**src/rtl/idct_sequencer.sv**
```systemverilog
// -----------------------------------------------------------------------------
// idct_sequencer
//
// Cycle-level controller for the 8x8 IDCT datapath (Y = AT*X*A). It performs
// no arithmetic itself. It loads one 64-word block into the X buffer, runs two
// matrix passes through the shared MAC, then streams the Y buffer out under
// valid/ready.
//
// Configuration macro: IDCT_SEQ_PRELOAD_EN
//   When defined, the next block may be loaded during PASS2/DRAIN2/OUT.
//   The X buffer is idle during those states.
//
// Ports:
//   clk, rst_n       rising-edge clock, asynchronous active-low reset
//   i_in_valid       input beat valid (raster order)
//   o_in_ready       input beat ready
//   o_x_wr_en        X-buffer write strobe, one cycle after the accepted beat
//   o_x_wr_addr      X-buffer write address
//   o_rom_addr       AT coefficient ROM address (synchronous read)
//   o_src_sel        MAC operand source: 0 = X, 1 = MT
//   o_src_addr       MAC operand address (synchronous read)
//   o_mac_en         accumulate enable
//   o_mac_clr        with o_mac_en, load the product instead of adding it
//   o_dst_wr_en      accumulator write strobe
//   o_dst_sel        0 = MT (full width), 1 = Y (scaled by the datapath)
//   o_dst_addr       accumulator write address
//   o_out_valid      Y output valid
//   i_out_ready      Y output ready
//   o_out_last       marks Y element 63
//   o_y_rd_addr      Y-buffer read address (combinational-read buffer)
//   o_busy           high outside IDLE/LOAD
//   o_done           one-cycle pulse after the final output beat
//   o_blk_cnt        completed-block counter (wraps)
// -----------------------------------------------------------------------------
module idct_sequencer #(
  parameter int unsigned N = 8
) (
  input  logic        clk,
  input  logic        rst_n,
  input  logic        i_in_valid,
  output logic        o_in_ready,
  output logic        o_x_wr_en,
  output logic [5:0]  o_x_wr_addr,
  output logic [5:0]  o_rom_addr,
  output logic        o_src_sel,
  output logic [5:0]  o_src_addr,
  output logic        o_mac_en,
  output logic        o_mac_clr,
  output logic        o_dst_wr_en,
  output logic        o_dst_sel,
  output logic [5:0]  o_dst_addr,
  output logic        o_out_valid,
  input  logic        i_out_ready,
  output logic        o_out_last,
  output logic [5:0]  o_y_rd_addr,
  output logic        o_busy,
  output logic        o_done,
  output logic [15:0] o_blk_cnt
);

  // Only N = 8 is supported. There are 512 terms per pass (64 outputs x 8 products).
  localparam logic [8:0] LP_LAST_TERM = 9'(N * N * N - 1);

  typedef enum logic [2:0] {
    S_IDLE   = 3'd0,
    S_LOAD   = 3'd1,
    S_PASS1  = 3'd2,
    S_DRAIN1 = 3'd3,
    S_PASS2  = 3'd4,
    S_DRAIN2 = 3'd5,
    S_OUT    = 3'd6
  } state_t;

  state_t      r_state;
  logic        r_in_ready;
  logic [5:0]  r_ld_cnt;
  logic        r_x_wr_en;
  logic [5:0]  r_x_wr_addr;
  logic [8:0]  r_term;      // {m, k}, where m = 8r + c
  logic        r_drn;
  logic [5:0]  r_rom_addr;
  logic [5:0]  r_src_addr;
  logic        r_src_sel;
  logic        r_mac_en;
  logic        r_mac_clr;
  logic        r_wb_pend;   // stage between the MAC enable and the write-back
  logic        r_wb_sel;
  logic [5:0]  r_wb_addr;
  logic        r_dst_wr_en;
  logic        r_dst_sel;
  logic [5:0]  r_dst_addr;
  logic        r_out_valid;
  logic        r_out_last;
  logic [5:0]  r_y_rd_addr;
  logic        r_busy;
  logic        r_done;
  logic [15:0] r_blk_cnt;
`ifdef IDCT_SEQ_PRELOAD_EN
  logic        r_pre_full;  // 64 beats already preloaded for the next block
`endif

  logic       w_accept;
  logic       w_ld_wrap;
  logic       w_in_pass;
  logic       w_out_fire;
  logic       w_out_end;
  logic [8:0] w_term_nxt;

  assign w_accept   = i_in_valid & r_in_ready;
  assign w_ld_wrap  = w_accept & (r_ld_cnt == 6'd63);
  assign w_in_pass  = (r_state == S_PASS1) || (r_state == S_PASS2);
  assign w_out_fire = r_out_valid & i_out_ready;
  assign w_out_end  = w_out_fire & (r_y_rd_addr == 6'd63);
  assign w_term_nxt = r_term + 9'd1;

  // Sequencer FSM. All outputs are registered here.
  always_ff @(posedge clk or negedge rst_n) begin
    if (!rst_n) begin
      r_state     <= S_IDLE;
      r_in_ready  <= 1'b1;
      r_ld_cnt    <= 6'd0;
      r_x_wr_en   <= 1'b0;
      r_x_wr_addr <= 6'd0;
      r_term      <= 9'd0;
      r_drn       <= 1'b0;
      r_rom_addr  <= 6'd0;
      r_src_addr  <= 6'd0;
      r_src_sel   <= 1'b0;
      r_mac_en    <= 1'b0;
      r_mac_clr   <= 1'b0;
      r_wb_pend   <= 1'b0;
      r_wb_sel    <= 1'b0;
      r_wb_addr   <= 6'd0;
      r_dst_wr_en <= 1'b0;
      r_dst_sel   <= 1'b0;
      r_dst_addr  <= 6'd0;
      r_out_valid <= 1'b0;
      r_out_last  <= 1'b0;
      r_y_rd_addr <= 6'd0;
      r_busy      <= 1'b0;
      r_done      <= 1'b0;
      r_blk_cnt   <= 16'd0;
`ifdef IDCT_SEQ_PRELOAD_EN
      r_pre_full  <= 1'b0;
`endif
    end else begin
      // The X write lands one cycle after acceptance. The datapath registers
      // the input beat alongside this strobe.
      r_x_wr_en <= w_accept;
      if (w_accept) begin
        r_x_wr_addr <= r_ld_cnt;
        r_ld_cnt    <= r_ld_cnt + 6'd1;   // wraps to 0 on beat 64
      end

      // MAC pipeline: address at t, accumulate at t+1, write-back at t+2.
      r_mac_en    <= w_in_pass;
      r_mac_clr   <= w_in_pass && (r_term[2:0] == 3'd0);
      r_wb_pend   <= w_in_pass && (r_term[2:0] == 3'd7);
      r_wb_addr   <= r_term[8:3];
      r_wb_sel    <= (r_state == S_PASS2);
      r_dst_wr_en <= r_wb_pend;
      if (r_wb_pend) begin
        r_dst_addr <= r_wb_addr;
        r_dst_sel  <= r_wb_sel;
      end

      r_done <= 1'b0;

`ifdef IDCT_SEQ_PRELOAD_EN
      // The preload buffer is full. Refuse further beats until the next block starts.
      if (w_ld_wrap && ((r_state == S_PASS2) || (r_state == S_DRAIN2) || (r_state == S_OUT))) begin
        r_pre_full <= 1'b1;
        r_in_ready <= 1'b0;
      end
`endif

      case (r_state)
        S_IDLE: begin
          if (w_accept) begin
            r_state <= S_LOAD;
          end else begin
            r_state <= S_IDLE;
          end
        end

        S_LOAD: begin
          if (w_ld_wrap) begin
            r_state    <= S_PASS1;
            r_in_ready <= 1'b0;
            r_busy     <= 1'b1;
            r_term     <= 9'd0;
            r_rom_addr <= 6'd0;
            r_src_addr <= 6'd0;
            r_src_sel  <= 1'b0;
          end else begin
            r_state <= S_LOAD;
          end
        end

        S_PASS1, S_PASS2: begin
          if (r_term == LP_LAST_TERM) begin
            r_state <= (r_state == S_PASS1) ? S_DRAIN1 : S_DRAIN2;
            r_drn   <= 1'b0;
          end else begin
            // Here m = {r, c} and the term index is {r, c, k}.
            // rom_addr = 8c + k and src_addr = 8k + r.
            r_term     <= w_term_nxt;
            r_rom_addr <= w_term_nxt[5:0];
            r_src_addr <= {w_term_nxt[2:0], w_term_nxt[8:6]};
          end
        end

        S_DRAIN1: begin
          if (r_drn) begin
            r_state    <= S_PASS2;
            r_term     <= 9'd0;
            r_rom_addr <= 6'd0;
            r_src_addr <= 6'd0;
            r_src_sel  <= 1'b1;
`ifdef IDCT_SEQ_PRELOAD_EN
            r_in_ready <= 1'b1;
`else
            r_in_ready <= 1'b0;
`endif
          end else begin
            r_drn <= 1'b1;
          end
        end

        S_DRAIN2: begin
          if (r_drn) begin
            r_state     <= S_OUT;
            r_out_valid <= 1'b1;
            r_out_last  <= 1'b0;
            r_y_rd_addr <= 6'd0;
          end else begin
            r_drn <= 1'b1;
          end
        end

        S_OUT: begin
          if (w_out_end) begin
            r_out_valid <= 1'b0;
            r_out_last  <= 1'b0;
            r_y_rd_addr <= 6'd0;
            r_done      <= 1'b1;
            r_blk_cnt   <= r_blk_cnt + 16'd1;
`ifdef IDCT_SEQ_PRELOAD_EN
            if (r_pre_full || w_ld_wrap) begin
              // A full block is already buffered. Start computing it immediately.
              r_state    <= S_PASS1;
              r_pre_full <= 1'b0;
              r_in_ready <= 1'b0;
              r_busy     <= 1'b1;
              r_term     <= 9'd0;
              r_rom_addr <= 6'd0;
              r_src_addr <= 6'd0;
              r_src_sel  <= 1'b0;
            end else if (w_accept || (r_ld_cnt != 6'd0)) begin
              r_state    <= S_LOAD;
              r_in_ready <= 1'b1;
              r_busy     <= 1'b0;
            end else begin
              r_state    <= S_IDLE;
              r_in_ready <= 1'b1;
              r_busy     <= 1'b0;
            end
`else
            r_state    <= S_IDLE;
            r_in_ready <= 1'b1;
            r_busy     <= 1'b0;
`endif
          end else if (w_out_fire) begin
            r_y_rd_addr <= r_y_rd_addr + 6'd1;
            r_out_last  <= (r_y_rd_addr == 6'd62);
          end else begin
            r_state <= S_OUT;
          end
        end

        default: begin
          r_state     <= S_IDLE;
          r_in_ready  <= 1'b1;
          r_busy      <= 1'b0;
          r_out_valid <= 1'b0;
          r_out_last  <= 1'b0;
        end
      endcase
    end
  end

  assign o_in_ready  = r_in_ready;
  assign o_x_wr_en   = r_x_wr_en;
  assign o_x_wr_addr = r_x_wr_addr;
  assign o_rom_addr  = r_rom_addr;
  assign o_src_sel   = r_src_sel;
  assign o_src_addr  = r_src_addr;
  assign o_mac_en    = r_mac_en;
  assign o_mac_clr   = r_mac_clr;
  assign o_dst_wr_en = r_dst_wr_en;
  assign o_dst_sel   = r_dst_sel;
  assign o_dst_addr  = r_dst_addr;
  assign o_out_valid = r_out_valid;
  assign o_out_last  = r_out_last;
  assign o_y_rd_addr = r_y_rd_addr;
  assign o_busy      = r_busy;
  assign o_done      = r_done;
  assign o_blk_cnt   = r_blk_cnt;

endmodule

```
**config.mk**
```make
export PLATFORM = asap7
export DESIGN_NAME = idct_sequencer
export DESIGN_NICKNAME = d
export VERILOG_FILES = /design/src/rtl/idct_sequencer.sv
export SDC_FILE = /design/constraint.sdc
export NUM_CORES = 1
export LEC_CHECK = 0
export BUFFER_PORTS_ARGS = -buffer_cell BUFx2_ASAP7_75t_R
export CORE_ASPECT_RATIO = 0.75
export CORE_MARGIN = 0.5
export CORE_UTILIZATION = 50
export CORNER = TC
export DETAILED_ROUTE_END_ITERATION = 16
export GPL_ROUTABILITY_DRIVEN = 0
export PLACE_DENSITY_LB_ADDON = 0.3
export SLEW_MARGIN = 40
export SYNTH_ARGS = -nofsm -noshare
export SYNTH_HDL_FRONTEND = slang
export SYNTH_SLANG_ARGS = --single-unit
export TNS_END_PERCENT = 5
```
**constraint.sdc**
```tcl
# times in ps, capacitances in fF
create_clock -name clk -period 523 [get_ports clk]
set_input_delay 104.6 -clock clk [delete_from_list [all_inputs] [get_ports clk]]
set_output_delay 104.6 -clock clk [all_outputs]
set_load 1 [all_outputs]
```
---- Word level (Yosys, flattened, before mapping) ----
Index checks and enable logic that the tools add are counted.
operators by class
  mux-type cells .......................... 39
  $add $sub $neg .......................... 4
  reduce and logical (&&, ||, !) cells .... 24
  bitwise gates (word level) .............. 7
  equality and inequality tests ........... 19
operator list
  kind                                           count
  two-way mux 6 bit                              6
  one-hot mux 6 bit (3 select lines)             2
  two-way mux 9 bit                              3
  one-hot mux 9 bit (3 select lines)             1
  == test 6 bit, second input constant           3
  two-way mux 3 bit                              6
  one-hot mux 3 bit (6 select lines)             1
  adder 16 x 1 -> 16 bit, second input constant  1
  AND reduction 3 bit                            5
  adder 6 x 1 -> 6 bit, second input constant    2
  == test 3 bit, second input constant           4
  two-way mux 1 bit                              12
  != test 2 bit, second input constant           6
  one-hot mux 6 bit (2 select lines)             1
  AND reduction 4 bit                            3
  OR reduction 5 bit                             2
  adder 9 x 1 -> 9 bit, second input constant    1
  == test 9 bit, second input constant           1
  one-hot mux 1 bit (3 select lines)             3
  == test 3 x 2 -> 1 bit, second input constant  2
  logical NOT 3 bit                              2
  != test 3 bit, second input constant           2
  nonzero test 2 bit                             3
  AND 1 bit                                      4
  11 further kinds                               17
word-level totals
  output and inout port bits .............. 57
  word-level logic and storage cells ...... 117
  flip-flop bits (word level) ............. 84
  input port bits ......................... 4

---- Logic depth before layout (Yosys ltp) ----
Gate-level depths: netlist (run 1).
  depth after elaboration ................. 4
  mapped depth ............................ 7
  depth with buffers taken out ............ 5

---- Worst setup path after synthesis (run 1) ----
Ideal clock, no wire load.
  kind .................................... in2reg
  start ................................... input port i_out_ready
  end ..................................... register r_blk_cnt[9], in the netlist o_blk_cnt[9]
  path slack .............................. 207.5 ps
  library setup time ...................... 24.9 ps
  data arrival time ....................... 290.6 ps
  data required time ...................... 498.1 ps
  stages on the path ...................... 5
  buffers on the path ..................... 0
  cell sequence ........................... INVx1 OR5x1 OR3x1 OR5x1 XNOR2x1
between the ends
  cells in the longest elaborated chain, start to end .. 3
RTL lines
  element                               RTL line  RTL
  start: declaration                    53        input logic i_out_ready,
  AND 1 bit                             112       assign w_out_fire = r_out_valid & i_out_ready;
  AND 1 bit                             113       assign w_out_end = w_out_fire & (r_y_rd_addr == 6'd63);
  AND reduction 2 bit (no source line)  n/a
  end signal: assignment                247       r_blk_cnt <= r_blk_cnt + 16'd1;
  end: declaration                      97        logic [15:0] r_blk_cnt;
Every way passes these cells.
A chain may end at the register's enable or synchronous reset.

---- Worst setup path in the final report (run 1) ----
  start ................................... register r_state[2]
  end ..................................... register r_term[4]
between the ends
  cells in the longest elaborated chain, start to end .. 4
  elaborated cells on any way between the ends .. 11
  those cells by class .................... eq/ne (7); mux (1); reduce/logical (3)
RTL lines
  element                                                                      RTL line  RTL
  start: declaration                                                           74        state_t r_state;
  start signal: assignment                                                     202       r_state <= (r_state == S_PASS1) ? S_DRAIN1 : S_DRAIN2;
  == test 3 bit / == test 3 x 2 -> 1 bit (equally long branches)               177       case (r_state)
  OR reduction 2 bit                                                           177
  != test 2 bit (no source line) / nonzero test 3 bit (equally long branches)  n/a
  AND reduction 4 bit (no source line)                                         n/a
  end signal: assignment                                                       207       r_term <= w_term_nxt;
  end: declaration                                                             79        logic [8:0] r_term;
Several ways; a longest one is shown, not always the timed one.

==> results of run 1 <==
[per-layer routing]
layer | share of wire [%] | vias up | GRT usage (%)
M5 | 3.1 | 0 | 2.815
M4 | 8.4 | 46 | 3.351
M2 | 40 | 1871 | 21.65
M7 | 0 | - | 0
M1 | - | 1295 | -
M3 | 48 | 188 | 16.41
M6 | 0 | 0 | 0
[metrics by stage]
| step | setup slack, ps | utilization, % | cells | hold slack (ps) | power (mW) |
|---|---|---|---|---|---|
| after floorplan | 207.5 | - | 407 | 55.13 | 0.1272 |
| after global placement | 167.7 | 59.39 | 520 | 58.46 | 0.1337 |
| after detailed placement | 161.3 | 59.39 | 520 | 56.09 | 0.1341 |
| after CTS | 161.5 | 60.99 | 535 | 54.95 | 0.2375 |
| after global routing | 146.9 | 60.99 | 535 | 58.98 | 0.2441 |
| final | 156.9 | 60.99 | 535 | 56.97 | 0.2356 |
[cell usage after synthesis (all sizes together), types with 7 or more instances]
library cell	n
AND2	8
AND3	15
AO21	15
AOI21	7
BUF	14
DFFASRHQN	72
INV	65
NAND2	18
OA21	22
OAI21	10
OR2	11
OR3	16
OR4	12
OR5	8
XNOR2	17
[cell usage in the layout (no fill, tap or decap), types with 3 or more instances in the layout]
cell type	count
AND2x2	8
AND3x1	15
AND4x1	3
AO21x1	15
AO32x1	6
AOI21x1	7
BUFx2	62
BUFx3	3
BUFx4	9
DFFASRHQNx1	72
INVx1	64
NAND2x1	18
OA21x2	22
OAI21x1	10
OR2x2	11
OR3x1	16
OR4x1	12
OR5x1	8
TIEHIx1	72
XNOR2x1	5
XNOR2x2	12
XOR2x2	5
[power by group through the flow]
| stage | clock (mW) | combinational (mW) | sequential, mW |
|---|---|---|---|
| 6_report | 0.105 | 0.0157 | 0.115 |
| 5_1_grt | 0.112 | 0.0169 | 0.115 |
| 4_1_cts | 0.107 | 0.0157 | 0.115 |
| 3_5_place_dp | 0 | 0.0157 | 0.118 |
| 3_3_place_gp | 0 | 0.0154 | 0.118 |
| 2_1_floorplan | 0 | 0.00921 | 0.118 |
[area by class of cell]
class                      instances  share of cell area, %
inverter                          65                  4.671
multi-input combinational        184                  32.32
timing repair buffer              63                  7.579
sequential                        72                  44.61
tie                               72                  5.148
clock buffer                      13                  2.359
tap                               64                  3.051
clock inverter                     2                 0.2622
[critical path, delay by kind of cell (launching register included)]
family	cells	cell delay [ps]
AOI/OAI and AO/OA	3	131
DFF	1	113
xor gates and xnor gates	1	69
and+or+nand+nor	1	45
[registers in the layout, summed over array words and instances (netlist names), 3 cells and up]
register     cells
o_blk_cnt       16
o_dst_addr       6
o_x_wr_addr      6
o_y_rd_addr      6
r_ld_cnt         6
r_state          3
r_term           8
r_wb_addr        6
[path summary, 6_finish.rpt]
kind / end / slack (ps)
max: r_term[4] / 157
min: r_wb_addr[5] / 57
max reg2reg: r_term[4] / 157
min reg2reg: r_wb_addr[5] / 57
max in group asynchronous: o_y_rd_addr[1] / 359
min in group asynchronous: r_wb_addr[4] / 63
[cells by family (layout without fill, tap and decap cells)]
family | count (synthesis) | after routing | share of synthesized area (%)
AOI/OAI and AO/OA | 67 | 67 | 14.40
xor gates and xnor gates | 22 | 22 | 7.057
buffers and inverters | 79 | 143 | 7.686
DFF | 72 | 72 | 53.49
other | 1 | 72 | 0.08571
and+or+nand+nor | 95 | 95 | 17.29
==> results.toml, run 1 <==
[finish]
final_area_sq_um = 61.18
area_growth_pct = 19.89
antennaDiodeCount = 0
multi_input_area_sq_um = 19.77
nets = 471
drive_gt1_share_pct = 29.51
ff_latch_area_sq_um = 27.29
fillers = 551

[placement]
placement.io_buffers = 60
placed_area_sq_um = 59.57
dpl.hpwl_microns = 634.7

[routing]
wl_microns = 859
vias = 3400
drtIter0Drc = 89
route.detailed.drc = 0
wire_per_inst_microns = 1.606
drtPass1Iterations = 4
wl_m3_microns = 414
via_per_inst = 6.355
ant_nets = 0
wl_m4_microns = 72
wl_m2_microns = 344

[critical_path]
cp-startpoint = "r_state[2]"
crit_chain = "XOR2x2, AND2x2, OAI21x1, AO32x1, AO32x1"
slowest_delay_ps = 113
cp_slowest_cell = "DFFASRHQNx1"
rr_worst_depth = 5
crit_top_cell = "AO32x1"
end_kind = "register"
path_max_fanout = 17
cp-start-kind = "register"
r2r-start = "r_state[2]"
crit_type = "register to register"
crit_required_ps = 580
crit_arrival_ps = 423

[power_and_ir_drop]
vdd_drop_max_mv = 1.039
power.density_mw_per_mm2 = 3851
pwr-share-comb_pct = 6.7
p_clk_share_pct = 44.5
power.leakage_nw = 46.44
p_int_mw = 0.1681
seqPwrFrac_pct = 48.8
p_sw_mw = 0.06746
netSwitchingFraction_pct = 28.63

[floorplanning]
initial_core_util_pct = 50.87
dieArea_sq_um = 123.5
rows = 32
die_y_microns = 9.749
die_w_microns = 12.67
core_sq_um = 100.3
ios = 61

[worst_hold_path]
whs_path_depth = 1
hold_start = "o_src_addr[2]"
hold_path.class = "register to register"

[logic_synthesis]
synthArstFlopShare_pct = 100.0
ys_types = 30
syn_inst = 336
yosysTopAreaCell = "DFFASRHQNx1"
synth_seq_area_share_pct = 53.49
synth_warnings = 1
syn_area_sq_um = 51.03
ys_seq_elements = 72
synth_top_area_share_pct = 53.49
synth_area_per_cell_sq_um = 0.1519
netlist_top_cells_area = "DFFASRHQNx1, INVx1, OA21x2"
synthFlopType = "DFFASRHQNx1"

[global_routing]
grt_pass1_wl_mm = 1.448
grt_overflow = 0
grt_max_degree = 33
grt_pass1_vias = 3199
grt_usage_pct = 8.907

[timing]
min_period_ps = 366.1
maxSlewHeadroom_pct = 55.07
fmax_mhz = 2732
fin_tns_setup_ps = 0
worst_pin_slew_ps = 143.8
fin_skew_ps = 3.881
hold_viol_final = 0
final_max_slew_viol_count = 0
finalSetupViolations = 0
rsz0062_at_grt = "false"
timing.final.crit_share_pct = 70.00

[clock_network]
cts.sink_count = 72
cts_setup_buffers = 0
root_buffer = "BUFx4"
cts_max_path_buffers = 2
cts_tree = "done"
clk_latency_ps = 62
holdBufCountCts = 0
cts_resized = 0
cts_buffers = 9
path_clk_slew_ps = 22
cts_htree_levels = 3

[status]
status = "completed"

[flow_run]
maxCapViolCount = 0
(Power assumes the default switching activity.)
==> run 2: changes to the inputs <==
==> constraint.sdc (replaced) <==
# times in ps, capacitances in fF
create_clock -name clk -period 330 [get_ports clk]
set_input_delay 66 -clock clk [delete_from_list [all_inputs] [get_ports clk]]
set_output_delay 66 -clock clk [all_outputs]
set_load 1 [all_outputs]
==> run 2 against run 1 <==
Design area grew 2.0%. Critical endpoint is now r_drn. Largest cell class unchanged. Critical path depth is 1 higher. Flip-flop and latch count stayed put. Power increased by 60%. Cell count is 2.4% higher.
==> results.toml, run 2 (synthesized netlist as in run 1, its figures left out) <==
[routing]
drtIter0Drc = 122
wl_m4_microns = 78
ant_nets = 0
wl_microns = 844
top_layer = "M5"
vias = 3527
wl_m2_microns = 344
drtPass1Iterations = 4
via_per_inst = 6.436
route.detailed.drc = 0
wl_m3_microns = 391
wire_per_inst_microns = 1.540

[placement]
dpl.hpwl_microns = 628.7
placement.io_buffers = 60
placed_area_sq_um = 60.77
placed_cells = 533

[clock_network]
cts_tree = "done"
cts_setup_buffers = 0
path_clk_slew_ps = 22
cts_max_path_buffers = 2
cts_resized = 0
root_buffer = "BUFx4"
holdBufCountCts = 0
cts.sink_count = 72
clk_latency_ps = 63
cts_htree_levels = 3
cts_buffers = 9

[floorplanning]
initial_core_util_pct = 50.87
die_w_microns = 12.67
rows = 32
core_sq_um = 100.3
dieArea_sq_um = 123.5
die_y_microns = 9.749
ios = 61

[finish]
final_area_sq_um = 62.40
drive_gt1_share_pct = 31.40
nets = 484
antennaDiodeCount = 0
largest_register_ff_count = 16
layout_common_cells = "DFFASRHQNx1, TIEHIx1, INVx1"
area_growth_pct = 22.29
fin_cells = 548

[timing]
finalSetupViolations = 0
fin_tns_setup_ps = 0
maxSlewHeadroom_pct = 54.42
fin_skew_ps = 4.383
worst_pin_slew_ps = 145.9
rsz0062_at_grt = "false"
final_max_slew_viol_count = 0
fmax_mhz = 3155
hold_viol_final = 0
timing.final.crit_share_pct = 96.04
min_period_ps = 316.9

[critical_path]
rr_worst_depth = 6
path_max_fanout = 12
crit_type = "register to register"
r2r-start = "r_state[2]"
end_kind = "register"
cp-start-kind = "register"
regToRegEndpoint = "r_drn"
crit_arrival_ps = 363
rrSetupSlack_ps = 13
crit_required_ps = 376

[power_and_ir_drop]
vdd_drop_max_mv = 2.274
power.density_mw_per_mm2 = 6033
power.leakage_nw = 48.97

[global_routing]
grt_usage_pct = 8.923
grt_overflow = 0
grt_pass1_vias = 3225
grt_pass1_wl_mm = 1.431
grt_max_degree = 32

[worst_hold_path]
hold_path.class = "input port to async pin"

[status]
status = "completed"

[flow_run]
maxCapViolCount = 0
-- run 2: cell types whose count changed in the layout (fill, tap and decap cells not counted), sizes merged --
cell and change:
BUF +11, INV +2
-- run 2: per-stage QoR --
| step | hold WS [ps] | util [%] | worst slack [ps] | power [mW] |
|---|---|---|---|---|
| after CTS | 25.98 | 62.21 | 16.39 | 0.3793 |
| after detailed placement | 58.24 | 60.58 | 14.61 | 0.2136 |
| after global routing | 25.25 | 62.21 | 3.748 | 0.3892 |
| final | 25.21 | 62.21 | 13.08 | 0.3764 |
| after global placement | 57.96 | 60.58 | 19.28 | 0.2131 |
| after floorplan | 39.33 | - | 32.92 | 0.2015 |
-- run 2: final cells by class --
| cell class | instances | area [sq um] |
|---|---|---|
| inverters | 65 | 2.858 |
| flip-flops and latches | 72 | 27.29 |
| clock buffers | 11 | 1.298 |
| clock inverters | 4 | 0.3353 |
| well taps | 64 | 1.866 |
| repair buffers | 76 | 5.832 |
| fillers | 553 | 37.91 |
| tie cells | 72 | 3.149 |
| multi-input cells | 184 | 19.77 |
-- run 2: worst max path at each step --
stage	slack [ps]	cells past startpoint	start	endpoint
global route	4	6	r_state[2]	r_drn
CTS	16	6	r_state[2]	r_drn
global placement	19	6	i_out_ready	o_blk_cnt[13]
detailed placement	15	6	i_out_ready	o_blk_cnt[13]
floorplan	33	5	o_y_rd_addr[2]	o_blk_cnt[9]
finish	13	6	r_state[2]	r_drn
-- run 2: critical path, cell delays in order (launching register included) --
cell and delay, ps:
DFFASRHQNx1 85, XOR2x2 59, AND2x2 45, OAI21x1 43, BUFx3 36, AOI21x1 12, AO21x1 19
-- run 2: where the power goes --
group	switching, mW	internal, mW	total [mW]
logic	0.0176	0.00915	0.0268
registers	0.00358	0.178	0.181
clock network	0.0908	0.0774	0.168
total	0.112	0.264	0.376
-- run 2: routing by layer --
metal / up-vias / track usage (%)
M4: 45 / 3.737
M2: 1948 / 21.96
M6: 0 / 0
M1: 1319 / -
M7: - / 0
M5: 0 / 2.985
M3: 215 / 15.76
